`src/rtl/gen_capture.sv`:
```
// Capture front-end: launches a streaming generator and buffers its words
// in a show-ahead FIFO, with stall or drop policy when the FIFO fills.
module gen_capture #(
  parameter int WIDTH         = 32,
  parameter int DEPTH         = 16,
  parameter int MAX_WORDS     = 0,
  parameter int STALL_ON_FULL = 1
) (
  input  logic                       __clock,
  input  logic                       __reset,
  input  logic                       cmd_start,
  input  logic                       cmd_abort,
  output logic                       gen_start,
  output logic                       gen_ready,
  input  logic                       gen_valid,
  input  logic                       gen_done,
  input  logic [WIDTH-1:0]           gen_data,
  input  logic                       rd_en,
  output logic [WIDTH-1:0]           rd_data,
  output logic                       empty,
  output logic                       full,
  output logic [$clog2(DEPTH+1)-1:0] count,
  output logic                       busy,
  output logic                       run_done,
  output logic                       overflow
);

  localparam int AW = $clog2(DEPTH);
  localparam int CW = $clog2(DEPTH+1);

  typedef enum logic [1:0] {
    IDLE,
    LAUNCH,
    RUN,
    DONE
  } state_t;

  state_t           state;
  logic [WIDTH-1:0] mem [DEPTH];
  logic [AW-1:0]    wr_ptr;
  logic [AW-1:0]    rd_ptr;
  logic [CW-1:0]    cnt;
  logic [31:0]      wcnt;
  logic [31:0]      wcnt_nxt;

  logic acc;
  logic pop;
  logic push;
  logic drop;
  logic start_clr;
  logic limit_hit;
  logic idle_like;

  assign empty = (cnt == '0);
  assign full  = (cnt == CW'(DEPTH));
  assign count = cnt;

  assign rd_data = empty ? '0 : mem[rd_ptr];

  // LAUNCH always has room: the start edge empties the FIFO.
  always_comb begin
    gen_ready = 1'b0;
    unique case (state)
      LAUNCH:  gen_ready = 1'b1;
      RUN:     gen_ready = (STALL_ON_FULL != 0) ? ~full : 1'b1;
      default: gen_ready = 1'b0;
    endcase
  end

  assign idle_like = (state == IDLE) || (state == DONE);
  assign start_clr = cmd_start & ~cmd_abort & idle_like;

  assign acc  = gen_valid & gen_ready;
  assign pop  = rd_en & ~empty;
  assign push = acc & (~full | pop);
  assign drop = acc & full & ~pop;

  assign wcnt_nxt  = (acc && wcnt != 32'hFFFF_FFFF) ? wcnt + 32'd1 : wcnt;
  assign limit_hit = (MAX_WORDS != 0) && (wcnt_nxt >= 32'(MAX_WORDS));

  always_ff @(posedge __clock or posedge __reset) begin
    if (__reset) begin
      state     <= IDLE;
      gen_start <= 1'b0;
      busy      <= 1'b0;
      run_done  <= 1'b0;
    end else if (cmd_abort) begin
      state     <= IDLE;
      gen_start <= 1'b0;
      busy      <= 1'b0;
      run_done  <= 1'b0;
    end else begin
      unique case (state)
        IDLE, DONE: begin
          if (cmd_start) begin
            state     <= LAUNCH;
            gen_start <= 1'b1;
            busy      <= 1'b1;
            run_done  <= 1'b0;
          end
        end
        LAUNCH: begin
          state     <= RUN;
          gen_start <= 1'b0;
        end
        RUN: begin
          if (gen_done || limit_hit) begin
            state    <= DONE;
            busy     <= 1'b0;
            run_done <= 1'b1;
          end
        end
        default: begin
          state     <= IDLE;
          gen_start <= 1'b0;
          busy      <= 1'b0;
          run_done  <= 1'b0;
        end
      endcase
    end
  end

  always_ff @(posedge __clock or posedge __reset) begin
    if (__reset) begin
      wr_ptr   <= '0;
      rd_ptr   <= '0;
      cnt      <= '0;
      wcnt     <= '0;
      overflow <= 1'b0;
    end else if (start_clr) begin
      wr_ptr   <= '0;
      rd_ptr   <= '0;
      cnt      <= '0;
      wcnt     <= '0;
      overflow <= 1'b0;
    end else begin
      if (push) wr_ptr <= wr_ptr + AW'(1);
      if (pop)  rd_ptr <= rd_ptr + AW'(1);
      unique case ({push, pop})
        2'b10:   cnt <= cnt + CW'(1);
        2'b01:   cnt <= cnt - CW'(1);
        default: cnt <= cnt;
      endcase
      if (drop && STALL_ON_FULL == 0) overflow <= 1'b1;
      wcnt <= wcnt_nxt;
    end
  end

  // Storage is not reset; rd_data is masked while empty instead.
  always_ff @(posedge __clock) begin
    if (push) mem[wr_ptr] <= gen_data;
  end

endmodule

```
`config.mk`:
```
export PLATFORM = asap7
export DESIGN_NAME = gen_capture
export DESIGN_NICKNAME = d
export VERILOG_FILES = /design/src/rtl/gen_capture.sv
export SDC_FILE = /design/constraint.sdc
export NUM_CORES = 1
export LEC_CHECK = 0
export ABC_AREA = 1
export ABC_CLOCK_PERIOD_IN_PS = 510
export BUFFER_PORTS_ARGS = -buffer_cell BUFx2_ASAP7_75t_R
export CORE_UTILIZATION = 35
export CORNER = WC
export DETAILED_ROUTE_END_ITERATION = 8
export PLACE_DENSITY = 0.61
export SYNTH_ARGS = -nofsm -noshare
export SYNTH_HDL_FRONTEND = slang
export SYNTH_SLANG_ARGS = --single-unit
```
`constraint.sdc`:
```
# times in ps, capacitances in fF
create_clock -name __clock -period 510 [get_ports __clock]
set_input_delay 102 -clock __clock [delete_from_list [all_inputs] [get_ports __clock]]
set_output_delay 102 -clock __clock [all_outputs]
set_load 2 [all_outputs]
```
`asap7_excerpts/config.mk`:
```
# Some lines of asap7/config.mk
# The design's config.mk overrides what is set with ?=.
export DONT_USE_CELLS          = *x1p*_ASAP7* *xp*_ASAP7*
export DONT_USE_CELLS          += SDF* ICG*
export MIN_ROUTING_LAYER       ?= M2
export MIN_CLK_ROUTING_LAYER   ?= M4
export MAX_ROUTING_LAYER       ?= M7
```
`asap7_excerpts/tech.lef`:
```
# Some lines of asap7/lef/asap7_tech_1x_201209.lef
LAYER M2
  TYPE ROUTING ;
  DIRECTION HORIZONTAL ;
  WIDTH 0.018 ;
  PITCH 0.045 0.036 ;
END M2
LAYER M3
  TYPE ROUTING ;
  DIRECTION VERTICAL ;
  PITCH 0.036 ;
  WIDTH 0.018 ;
END M3
LAYER M4
  TYPE ROUTING ;
  DIRECTION HORIZONTAL ;
  PITCH 0.048 ;
  WIDTH 0.024 ;
END M4
LAYER M5
  TYPE ROUTING ;
  DIRECTION VERTICAL ;
  PITCH 0.048 ;
  WIDTH 0.024 ;
END M5
LAYER M6
  TYPE ROUTING ;
  DIRECTION HORIZONTAL ;
  PITCH 0.064 ;
  WIDTH 0.032 ;
END M6
LAYER M7
  TYPE ROUTING ;
  DIRECTION VERTICAL ;
  PITCH 0.064 ;
  WIDTH 0.032 ;
  TYPE ROUTING ;
  DIRECTION VERTICAL ;
END M7
# Some lines of asap7/lef/asap7sc7p5t_28_R_1x_220121a.lef
SITE asap7sc7p5t
  CLASS CORE ;
  SIZE 0.054 BY 0.270 ;
END asap7sc7p5t
```
`asap7_excerpts/setRC.tcl`:
```
# Some lines of asap7/setRC.tcl
# kohm/um and fF/um, for estimates until the routed wires are extracted.
set_layer_rc -layer M2 -resistance 4.62311E-02 -capacitance 1.84542E-01
set_layer_rc -layer M3 -resistance 3.63251E-02 -capacitance 1.53955E-01
set_layer_rc -layer M4 -resistance 2.03083E-02 -capacitance 1.89434E-01
set_layer_rc -layer M5 -resistance 1.93005E-02 -capacitance 1.71593E-01
set_layer_rc -layer M6 -resistance 1.18619E-02 -capacitance 1.76146E-01
set_layer_rc -layer M7 -resistance 1.25311E-02 -capacitance 1.47030E-01
set_wire_rc -signal -resistance 3.23151E-02 -capacitance 1.73323E-01
set_wire_rc -clock -resistance 5.13971E-02 -capacitance 1.44549E-01
```
`asap7_excerpts/cells.lib`:
```
/* An excerpt, not the whole library; the values are those that the flow read. It holds, for a
   selection of cell families, the type with the most instances after synthesis. Some cells of the
   worst setup path after synthesis are included. Delay tables are given for some arcs of that path.
   Of an arc's conditions, only those that set its delay on the path are kept. The other tables are
   samples, cut to their first index points. Units and nominal conditions, the same in each file,
   are given once. Everything else is left out. */
/* asap7/lib/NLDM/asap7sc7p5t_AO_RVT_SS_nldm_211120.lib.gz */
library (asap7sc7p5t_AO_RVT_SS_nldm_211120) {
  delay_model : table_lookup;
  capacitive_load_unit (1,ff);
  leakage_power_unit : "1pW";
  time_unit : "1ps";
  voltage_unit : "1V";
  input_threshold_pct_fall : 50;
  input_threshold_pct_rise : 50;
  nom_temperature : 100;
  nom_voltage : 0.63;
  output_threshold_pct_fall : 50;
  output_threshold_pct_rise : 50;
  slew_lower_threshold_pct_fall : 10;
  slew_lower_threshold_pct_rise : 10;
  slew_upper_threshold_pct_fall : 90;
  slew_upper_threshold_pct_rise : 90;
  operating_conditions (PVT_0P63V_100C) {
    process : 1;
    temperature : 100;
    voltage : 0.63;
  }
  lu_table_template (delay_template_7x7_x1) {
    variable_1 : input_net_transition;
    variable_2 : total_output_net_capacitance;
  }
  cell (AOI21x1_ASAP7_75t_R) {
    area : 0.11664;
    pin (Y) {
      direction : output;
      function : "(!A1 * !B) + (!A2 * !B)";
      timing () {
        related_pin : "A2";
        timing_sense : negative_unate;
        timing_type : combinational;
        cell_rise (delay_template_7x7_x1) {
          index_1 ("5, 10, 20, 40, 80, 160, 320");
          index_2 ("0.36, 0.72, 1.44, 2.88, 5.76, 11.52, 23.04");
          values ( \
            "12.5109, 14.838, 19.4455, 28.5967, 46.8341, 83.2848, 156.095", \
            "13.9075, 16.2542, 20.8773, 30.0598, 48.3105, 84.7338, 157.555", \
            "16.424, 18.8221, 23.4439, 32.6812, 50.951, 87.3792, 160.26", \
            "19.9613, 22.8421, 28.1972, 37.7186, 55.9967, 92.5412, 165.263", \
            "24.6821, 28.2825, 34.9589, 46.445, 66.3129, 102.806, 175.137", \
            "30.551, 35.4307, 43.721, 58.2718, 82.5245, 122.307, 196.061", \
            "38.846, 44.9548, 55.9164, 74.4732, 104.993, 154.73, 236.706" \
          );
        }
      }
    }
    pin (A1) {
      direction : input;
      capacitance : 1.02945;
    }
    pin (A2) {
      direction : input;
      capacitance : 0.885352;
    }
    pin (B) {
      direction : input;
      capacitance : 1.06635;
    }
  }
}
/* asap7/lib/NLDM/asap7sc7p5t_INVBUF_RVT_SS_nldm_220122.lib.gz */
library (asap7sc7p5t_INVBUF_RVT_SS_nldm_211120) {
  cell (BUFx2_ASAP7_75t_R) {
    area : 0.0729;
    leakage_power () {
      value : 1885.9;
    }
    pin (Y) {
      direction : output;
      function : "A";
    }
    pin (A) {
      direction : input;
      capacitance : 0.5065;
    }
  }
  cell (INVx1_ASAP7_75t_R) {
    area : 0.04374;
    leakage_power () {
      value : 707.158;
    }
    pin (Y) {
      direction : output;
      function : "!A";
    }
    pin (A) {
      direction : input;
      capacitance : 0.578766;
    }
  }
}
/* asap7/lib/NLDM/asap7sc7p5t_OA_RVT_SS_nldm_211120.lib.gz */
library (asap7sc7p5t_OA_RVT_SS_nldm_211120) {
  lu_table_template (delay_template_7x7_x1) {
    variable_1 : input_net_transition;
    variable_2 : total_output_net_capacitance;
  }
  cell (OAI21x1_ASAP7_75t_R) {
    area : 0.11664;
    leakage_power () {
      value : 1909.21;
    }
    pin (Y) {
      direction : output;
      function : "(!A1 * !A2) + (!B)";
      timing () {
        related_pin : "B";
        timing_sense : negative_unate;
        timing_type : combinational;
        when : "(!A1 * A2)";
        cell_fall (delay_template_7x7_x1) {
          index_1 ("5, 10, 20, 40, 80, 160, 320");
          index_2 ("0.72, 1.44, 2.88, 5.76, 11.52, 23.04, 46.08");
          values ( \
            "11.4153, 14.6976, 21.1678, 33.7366, 58.9104, 109.034, 209.31", \
            "12.956, 16.2643, 22.6897, 35.372, 60.4675, 110.628, 210.918", \
            "16.2831, 19.6217, 26.0018, 38.6751, 63.8983, 114.026, 214.193", \
            "21.2404, 25.5968, 32.918, 45.6785, 70.674, 120.624, 220.797", \
            "27.8851, 33.9448, 43.7124, 59.3138, 84.8061, 134.846, 234.697", \
            "37.1255, 45.199, 58.4517, 79.5789, 112.051, 162.29, 262.003", \
            "50.0386, 60.8046, 78.3693, 106.97, 150.131, 216.462, 319.775" \
          );
        }
      }
    }
    pin (A1) {
      direction : input;
      capacitance : 1.02824;
    }
    pin (A2) {
      direction : input;
      capacitance : 0.874367;
    }
    pin (B) {
      direction : input;
      capacitance : 1.16756;
    }
  }
}
/* asap7/lib/NLDM/asap7sc7p5t_SEQ_RVT_SS_nldm_220123.lib */
library (asap7sc7p5t_SEQ_RVT_SS_nldm_220123) {
  lu_table_template (delay_template_7x7) {
    variable_1 : input_net_transition;
    variable_2 : total_output_net_capacitance;
  }
  power_lut_template (passive_power_template_7x1) {
    variable_1 : input_transition_time;
  }
  cell (DFFASRHQNx1_ASAP7_75t_R) {
    area : 0.37908;
    pin (QN) {
      direction : output;
      function : "IQN";
      timing () {
        related_pin : "CLK";
        timing_sense : non_unate;
        timing_type : rising_edge;
        cell_fall (delay_template_7x7) {
          index_1 ("5, 10, 20, 40, 80, 160, 320");
          index_2 ("0.72, 1.44, 2.88, 5.76, 11.52, 23.04, 46.08");
          values ( \
            "80.3453, 89.6984, 103.894, 124.444, 157.11, 215.258, 327.35", \
            "82.1774, 91.5516, 105.75, 126.286, 158.988, 217.08, 329.112", \
            "85.879, 95.2297, 109.433, 129.978, 162.66, 220.817, 332.963", \
            "92.7843, 102.134, 116.347, 136.878, 169.595, 227.733, 339.94", \
            "103.8, 113.186, 127.4, 147.952, 180.674, 238.76, 350.848", \
            "119.48, 128.851, 143.06, 163.615, 196.357, 254.443, 366.515", \
            "141.763, 151.05, 165.217, 185.76, 218.484, 276.574, 388.898" \
          );
        }
      }
    }
    pin (CLK) {
      direction : input;
      capacitance : 0.433982;
    }
    pin (D) {
      direction : input;
      capacitance : 0.527811;
    }
    pin (RESETN) {
      direction : input;
      capacitance : 0.704025;
    }
    pin (SETN) {
      direction : input;
      capacitance : 1.02641;
    }
    ff (IQN,IQNN) {
      clear : "!SETN";
      clocked_on : "CLK";
      next_state : "!D";
      preset : "!RESETN";
    }
  }
  cell (DFFHQNx1_ASAP7_75t_R) {
    area : 0.2916;
    leakage_power () {
      value : 3148.24;
    }
    pin (QN) {
      direction : output;
      function : "IQN";
    }
    pin (CLK) {
      direction : input;
      capacitance : 0.446638;
      internal_power () {
        when : "(!D * !QN)";
        fall_power (passive_power_template_7x1) {
          index_1 ("5, 10");
          values ( \
            "0.451302, 0.449199" \
          );
        }
      }
    }
    pin (D) {
      direction : input;
      capacitance : 0.524726;
    }
    ff (IQN,IQNN) {
      clocked_on : "CLK";
      next_state : "!D";
    }
  }
}
/* asap7/lib/NLDM/asap7sc7p5t_SIMPLE_RVT_SS_nldm_211120.lib.gz */
library (asap7sc7p5t_SIMPLE_RVT_SS_nldm_211120) {
  cell (NAND2x1_ASAP7_75t_R) {
    area : 0.08748;
    leakage_power () {
      value : 1019.9;
    }
    pin (Y) {
      direction : output;
      function : "(!A) + (!B)";
    }
    pin (A) {
      direction : input;
      capacitance : 0.924899;
    }
    pin (B) {
      direction : input;
      capacitance : 0.924444;
    }
  }
}
```
* Yosys cells after proc, flatten, opt, wreduce, memory -nomap -nowiden
Memories as Yosys holds them, arrays and structs flattened. Cells that the tools add are included.
Operators by class: add/subtract/negate cells 4, multiply operators 0, divide/modulo/power cells 0, order comparisons 0, equality and inequality tests 8, shift operators 0, mux-type cells 24, bitwise gates (word level) 9, reduce and logical (&&, ||, !) cells 12
Operators by type and width (count):
- two-way mux 32 bit | 1
- two-way mux 4 bit | 4
- one-hot mux 5 bit (2 select lines) | 1
- two-way mux 1 bit | 9
- nonzero test 3 bit | 3
- adder 4 x 1 -> 4 bit, second input constant | 2
- one-hot mux 1 bit (2 select lines) | 4
- equality test 2 bit, second input constant | 3
- two-way mux 2 bit | 3
- inequality test 3 bit, second input constant | 2
- one-hot mux 2 bit (3 select lines) | 1
- adder 5 x 1 -> 5 bit, second input constant | 1
- AND 1 bit | 5
- equality test 5 bit, second input constant | 1
- zero test 5 bit | 1
- two-way mux 5 bit | 1
- subtractor 5 x 1 -> 5 bit, second input constant | 1
- equality test 2 x 1 -> 1 bit, second input constant | 2
- AND reduction 2 bit | 2
- nonzero test 2 bit | 2
- inverter 1 bit | 3
- AND reduction 3 bit | 1
- zero test 2 bit | 1
- OR reduction 2 bit | 1
- other kinds (2) | 2
Storage, ports and cells: bits in registers 18, bits in latches 0, RAM bits 512, memory bits (read-only) 0, input bits 39, output and inout bits 44, logic and storage cells 65, memories kept 1
Memory list:
- mem | words 16, width 32, rd ports 1, clocked after Yosys merged registers in 0, write ports 1, line 39 | logic [WIDTH-1:0] mem [DEPTH];

* Longest topological paths before layout
word-level depth 8, depth in mapped cells 12

* Least setup slack after synthesis
No wires, ideal clock.
path type register to register, from register cnt[0] (netlist: count[0]), to register cnt[3] (netlist: count[3]), setup time 38.5 ps, arrival 546.0 ps, path slack -74.5 ps, cell stages (with the launch flop) 12, buffers on the path 0, clock period less this slack 584.5 ps, path through DFFASRHQNx1 -> NAND2x2 -> NOR2x1 -> AO21x1 -> INVx1 -> OAI21x1 -> FAx1 -> FAx1 -> XNOR2x2 -> NOR2x1 -> AOI21x1 -> AOI21x1
On the way: longest elaborated chain between the ends 8, elaborated cells on any way between the ends 16, those cells by class add/sub: 2; eq/ne: 3; mux: 3; bitwise: 6; reduce/logical: 2
Ends and longest elaborated chain:
- from (decl) | line 42 | logic [CW-1:0] cnt;
- from (signal assigned) | line 140 | 2'b10: cnt <= cnt + CW'(1);
- from (signal assigned) | line 141 | 2'b01: cnt <= cnt - CW'(1);
- from (signal assigned) | line 142 | default: cnt <= cnt;
- equality test 5 bit / zero test 5 bit (equally long branches) | line 55, 54
- inverter 1 bit, on equally long branches | line 65, 75, 74
- one-hot mux 1 bit (2 select lines) / AND 1 bit (equally long branches) | line 63, 74
- AND 1 bit / OR 1 bit (equally long branches) | line 73, 75
- AND 1 bit | line 75 | assign push = acc & (~full | pop);
- equality test 2 x 1 -> 1 bit / equality test 2 bit (equally long branches) | line 139 | unique case ({push, pop})
- one-hot mux 5 bit (2 select lines) | line 139
- two-way mux 5 bit | line 130 | end else if (start_clr) begin
Parallel ways exist; a longest one is shown, timed or not. A chain may end at the register's enable or synchronous reset.

* Worst setup path after layout
from register rd_ptr[0], to output port rd_data[25]
On the way: longest elaborated chain between the ends 2
Ends and longest elaborated chain:
- from (decl) | line 41 | logic [AW-1:0] rd_ptr;
- from (signal assigned) | line 138 | if (pop) rd_ptr <= rd_ptr + AW'(1);
- memory (16 x 32 bit)
- two-way mux 32 bit | line 58 | assign rd_data = empty ? '0 : mem[rd_ptr];
- to (decl) | line 19 | output logic [WIDTH-1:0] rd_data,
Every way passes these cells.

* Cells and area after synthesis, for the excerpt's cell types
Cells by type:
- OAI21x1 | count 904, total area 105.443 µm²
- INVx1 | count 540, total area 23.620 µm²
- DFFHQNx1 | count 512, total area 149.299 µm²
- NAND2x1 | count 371, total area 32.455 µm²
- BUFx2 | count 156, total area 11.372 µm²
- AOI21x1 | count 139, total area 16.213 µm²
- DFFASRHQNx1 | count 18, total area 6.823 µm²
- other types (27) | count 665, total area 68.818 µm²
- all cells | count 3305, total area 414.043 µm²

* Cell delays on the worst setup path before layout
No wires, ideal clock.
Start of the path: path type register to register, launch clock arrival 0.0 ps
Arcs:
- DFFASRHQNx1 | pins CLK->QN, transitions rise->fall, input slew 0.0 ps, fanout 4, load capacitance 4.88 fF, arc delay 116.3 ps, arrival at the output 116.3 ps
- NAND2x2 | pins A->Y, transitions fall->rise, input slew 78.8 ps, fanout 2, load capacitance 3.33 fF, arc delay 45.3 ps, arrival at the output 161.6 ps
- NOR2x1 | pins B->Y, transitions rise->fall, input slew 50.6 ps, fanout 3, load capacitance 1.92 fF, arc delay 31.3 ps, arrival at the output 192.9 ps
- AO21x1 | pins A1->Y, transitions fall->fall, input slew 34.5 ps, fanout 3, load capacitance 2.42 fF, arc delay 48.4 ps, arrival at the output 241.3 ps
- INVx1 | pins A->Y, transitions fall->rise, input slew 32.8 ps, fanout 3, load capacitance 2.87 fF, arc delay 34.1 ps, arrival at the output 275.4 ps
- OAI21x1 | pins B->Y, transitions rise->fall, input slew 47.6 ps, fanout 4, load capacitance 3.82 fF, arc delay 39.3 ps, arrival at the output 314.7 ps
- FAx1 | pins CI->CON, transitions fall->rise, input slew 48.7 ps, fanout 3, load capacitance 2.92 fF, arc delay 69.6 ps, arrival at the output 384.3 ps
- FAx1 | pins B->CON, transitions rise->fall, input slew 118.7 ps, fanout 1, load capacitance 0.77 fF, arc delay 52.4 ps, arrival at the output 436.7 ps
- XNOR2x2 | pins B->Y, transitions fall->fall, input slew 56.5 ps, fanout 2, load capacitance 1.82 fF, arc delay 52.8 ps, arrival at the output 489.5 ps
- NOR2x1 | pins A->Y, transitions fall->rise, input slew 21.9 ps, fanout 1, load capacitance 1.07 fF, arc delay 21.1 ps, arrival at the output 510.6 ps
- AOI21x1 | pins B->Y, transitions rise->fall, input slew 28.0 ps, fanout 1, load capacitance 0.88 fF, arc delay 17.0 ps, arrival at the output 527.6 ps
- AOI21x1 | pins A2->Y, transitions fall->rise, input slew 24.6 ps, fanout 1, load capacitance 0.53 fF, arc delay 18.4 ps, arrival at the output 546.0 ps
At the end point: arrival 546.0 ps, required time 471.5 ps, path slack -74.5 ps

==> run_results.csv <==
group,metric,value,unit
finish,fillers,5722,
placed_design,place_congestion,0.568,
synth,synth-seq-cells,530,
power_and_ir_drop,pwr-share-seq,0.327,
die,start_util,0.352,
cts,cts-root-buf,"BUFx8",
finish,nets,3517,
power_and_ir_drop,finalPower,0.00527,W
cts,cts.path.max_buffers,3,
min_path,min_path_type,"primary input to flop",
placed_design,numPortBuffers,81,
setup_path,cp_cell_sequence,"BUFx3 > INVx6 > BUFx12f > BUFx12f > OA21x2 > AO32x1 > AOI21x1 > NAND2x1 > AOI21x1 > BUFx3",
finish,final_layout_size_suffix_gt1_frac,0.194,
power_and_ir_drop,power_switching,0.00208,W
die,std_cell_rows,127,
die,io_pins,83,
sta,finalCriticalPeriod,683,ps
synth,synth.distinct_cells,34,
route,antenna_left,0,
cts,numCtsBuffers,31,
finish,syn_to_final_growth,11.8,%
sta,max_clock_freq,1460,MHz
synth,async_reset_ff_frac,0.0340,
setup_path,cpPeakStageDelay,95,ps
sta,fin_skew,17.4,ps
route,wl_m2,4.28,mm
sta,hold_violations,0,
power_and_ir_drop,p_comb_frac,0.531,
placed_design,postPlaceCellArea,431,um^2
route,firstDrtPassIters,4,
outcome,status,"complete, but fails checks",
power_and_ir_drop,p_int,0.00318,W
power_and_ir_drop,clock_power_share,0.141,
setup_path,cp.required,408,ps
synth,ys_seq_area_frac,0.377,
global_route,track_usage,0.0939,
cts,cts.sinks,530,
sta,fin_ws,-173,ps
synth,syn_area,414,um^2
route,totalWireLength,10.6,mm
synth,synthTopCellsByArea,"DFFHQNx1 (36%), OAI21x1 (25%), NAND2x1 (7.8%)",
cts,clock_latency,152,ps
global_route,overflow,0,
synth,yosysWarnings,1,
synth,synthFlopType,"DFFHQNx1",
cts,htreeDepth,1,
global_route,grt_first_pass_wirelength,15.5,mm
setup_path,cp_slowest_cell,"DFFASRHQNx1",
die,dieArea,0.00132,mm^2
outcome,violations,"setup timing",
sta,rsz0062_at_grt,"true",
route,drc,0,
route,detail_route.vias_per_cell,7.78,
placed_design,placedCellCount,3672,
route,wl_m4,887,um
global_route,grt_pass1_vias,25700,
die,core_area,0.00118,mm^2
route,vias,29700,
sta,final_max_slew_viol_count,0,
setup_path,start_kind,"flop",
sta,worst_pin_slew,265,ps
setup_path,end_kind,"output port",
synth,synth.avg_cell_area,0.125,um^2
sta,tns,-20726,ps
finish,diodes,0,
route,route.m3.wl,5.32,mm
route,wire_per_inst,2.79,um
finish,fin_cells,3816,
finish,multi_input_area,208,um^2
sta,setup_viol,550,
sta,relSlewSlack,0.171,
job,maxCapViolations,0,
synth,syn_inst,3305,
cts,path_clk_slew,28,ps
sta,whs,9.33,ps
synth,synth_area_leader_cell,"DFFHQNx1",
finish,register_area,156,um^2
power_and_ir_drop,switching_share,0.396,
cts,cts_tree,"built",
finish,design_area,463,um^2
power_and_ir_drop,power_density,11400,mW/mm^2
power_and_ir_drop,vdd_drop_max,4460,uV
power_and_ir_drop,p_leak,5890,nW
placed_design,dp_hpwl,6.63,mm
global_route,grt_max_degree,57,
sta,fin_crit_sh,1.34,
route,drtIter0Drc,460,
die,die_x,36.4,um
setup_path,path_max_fanout,6,
die,die_h,36.4,um
setup_path,cp.arrival,581,ps
synth,synth_top_area_frac,0.361,
setup_path,crit_type,"flop to output port",
flip-flops by register name (all words and copies together) (netlist names):
| name | count |
|---|---|
| busy | 1 |
| count | 5 |
| gen_start | 1 |
| mem | 512 |
| rd_ptr | 4 |
| run_done | 1 |
| state | 2 |
| wr_ptr | 4 |
power groups by stage:
stage                     clock network (W)  registers [W]  logic [W]
after floorplan                           0        0.00174    0.00212
after global placement                    0        0.00176    0.00258
after detailed placement                  0        0.00176    0.00259
after CTS                          0.000750        0.00173    0.00273
after global routing               0.000778        0.00174    0.00294
final                              0.000743        0.00172    0.00280
routing by layer:
layer	GRT usage	share of wire
M2	0.231	0.40
M3	0.199	0.50
M4	0.0128	0.083
M5	0.0106	0.014
M6	0	0
M7	0	0
final timing paths:
kind	slack (ps)	cells past startpoint	endpoint	start
min reg2reg	77	1	mem[7][14]	mem[7][14]
min in group asynchronous	18	2	gen_start	__reset
max in group asynchronous	429	2	rd_ptr[3]	__reset
max	-173	10	rd_data[25]	rd_ptr[0]
min	9	4	mem[7][30]	gen_data[30]
max reg2reg	-62	12	mem[3][27]	count[1]
Yosys cell counts, drive strengths merged, types with 6 or more instances:
cell type and number:
OAI21 904, AO32 64, NOR2 78, DFFHQN 512, AO21 135, AO221 32, OR3 12, AND3 6
OA21 131, INV 543, BUF 307, OR4 8, DFFASRHQN 18, NAND2 403, AOI21 139
cell families after synthesis:
group	share of synthesized area
AOI/OAI and AO/OA	0.384
xor gates and xnor gates	0.000775
adders and majority gates	0.000986
buffers and inverters	0.122
DFF	0.377
other	0.000211
and+or+nand+nor	0.114
what timing repair did:
action / 4_1_cts / 5_1_grt
setup endpoints to repair: 511 / 552
resized for setup: 167 / 109
setup buffers: 19 / 16
hold buffers: 36 / 0
cloned: 13 / 9
pin swaps: 16 / 27
hold endpoints to repair: 41 / 0
through the flow:
step / utilization / worst slack [ps]
3_3_place_gp: 0.366 / -28.1
5_1_grt: 0.393 / -189
4_1_cts: 0.388 / -180
3_5_place_dp: 0.366 / -28.1
2_1_floorplan: - / -45.9
6_report: 0.393 / -173
layout make-up:
type,count,area share
multi-input combinational,1923,0.449
sequential,530,0.337
timing repair buffer,428,0.112
inverter,543,0.0519
clock buffer,51,0.0268
tap,318,0.0200
tie,19,0.00180
clock inverter,4,0.000630
critical path, delay by kind of cell (launching register included):
family,cells,cell delay [ps]
compound gates,4,122
flops,1,95
simple gates,1,37
buf+inv,5,168
cell usage in the layout (no fill, tap or decap), drive strengths merged, types with 3 or more instances in the layout:
master,instances
BUF,479
NOR3,3
AO221,32
AND3,6
AO21,135
AO32,64
INV,547
OA21,131
OR4,8
OR3,12
DFFHQN,512
TIEHI,18
AOI21,139
DFFASRHQN,18
NOR2,78
OAI21,904
NAND2,403
Note: power is estimated with default switching activity, not from simulation.
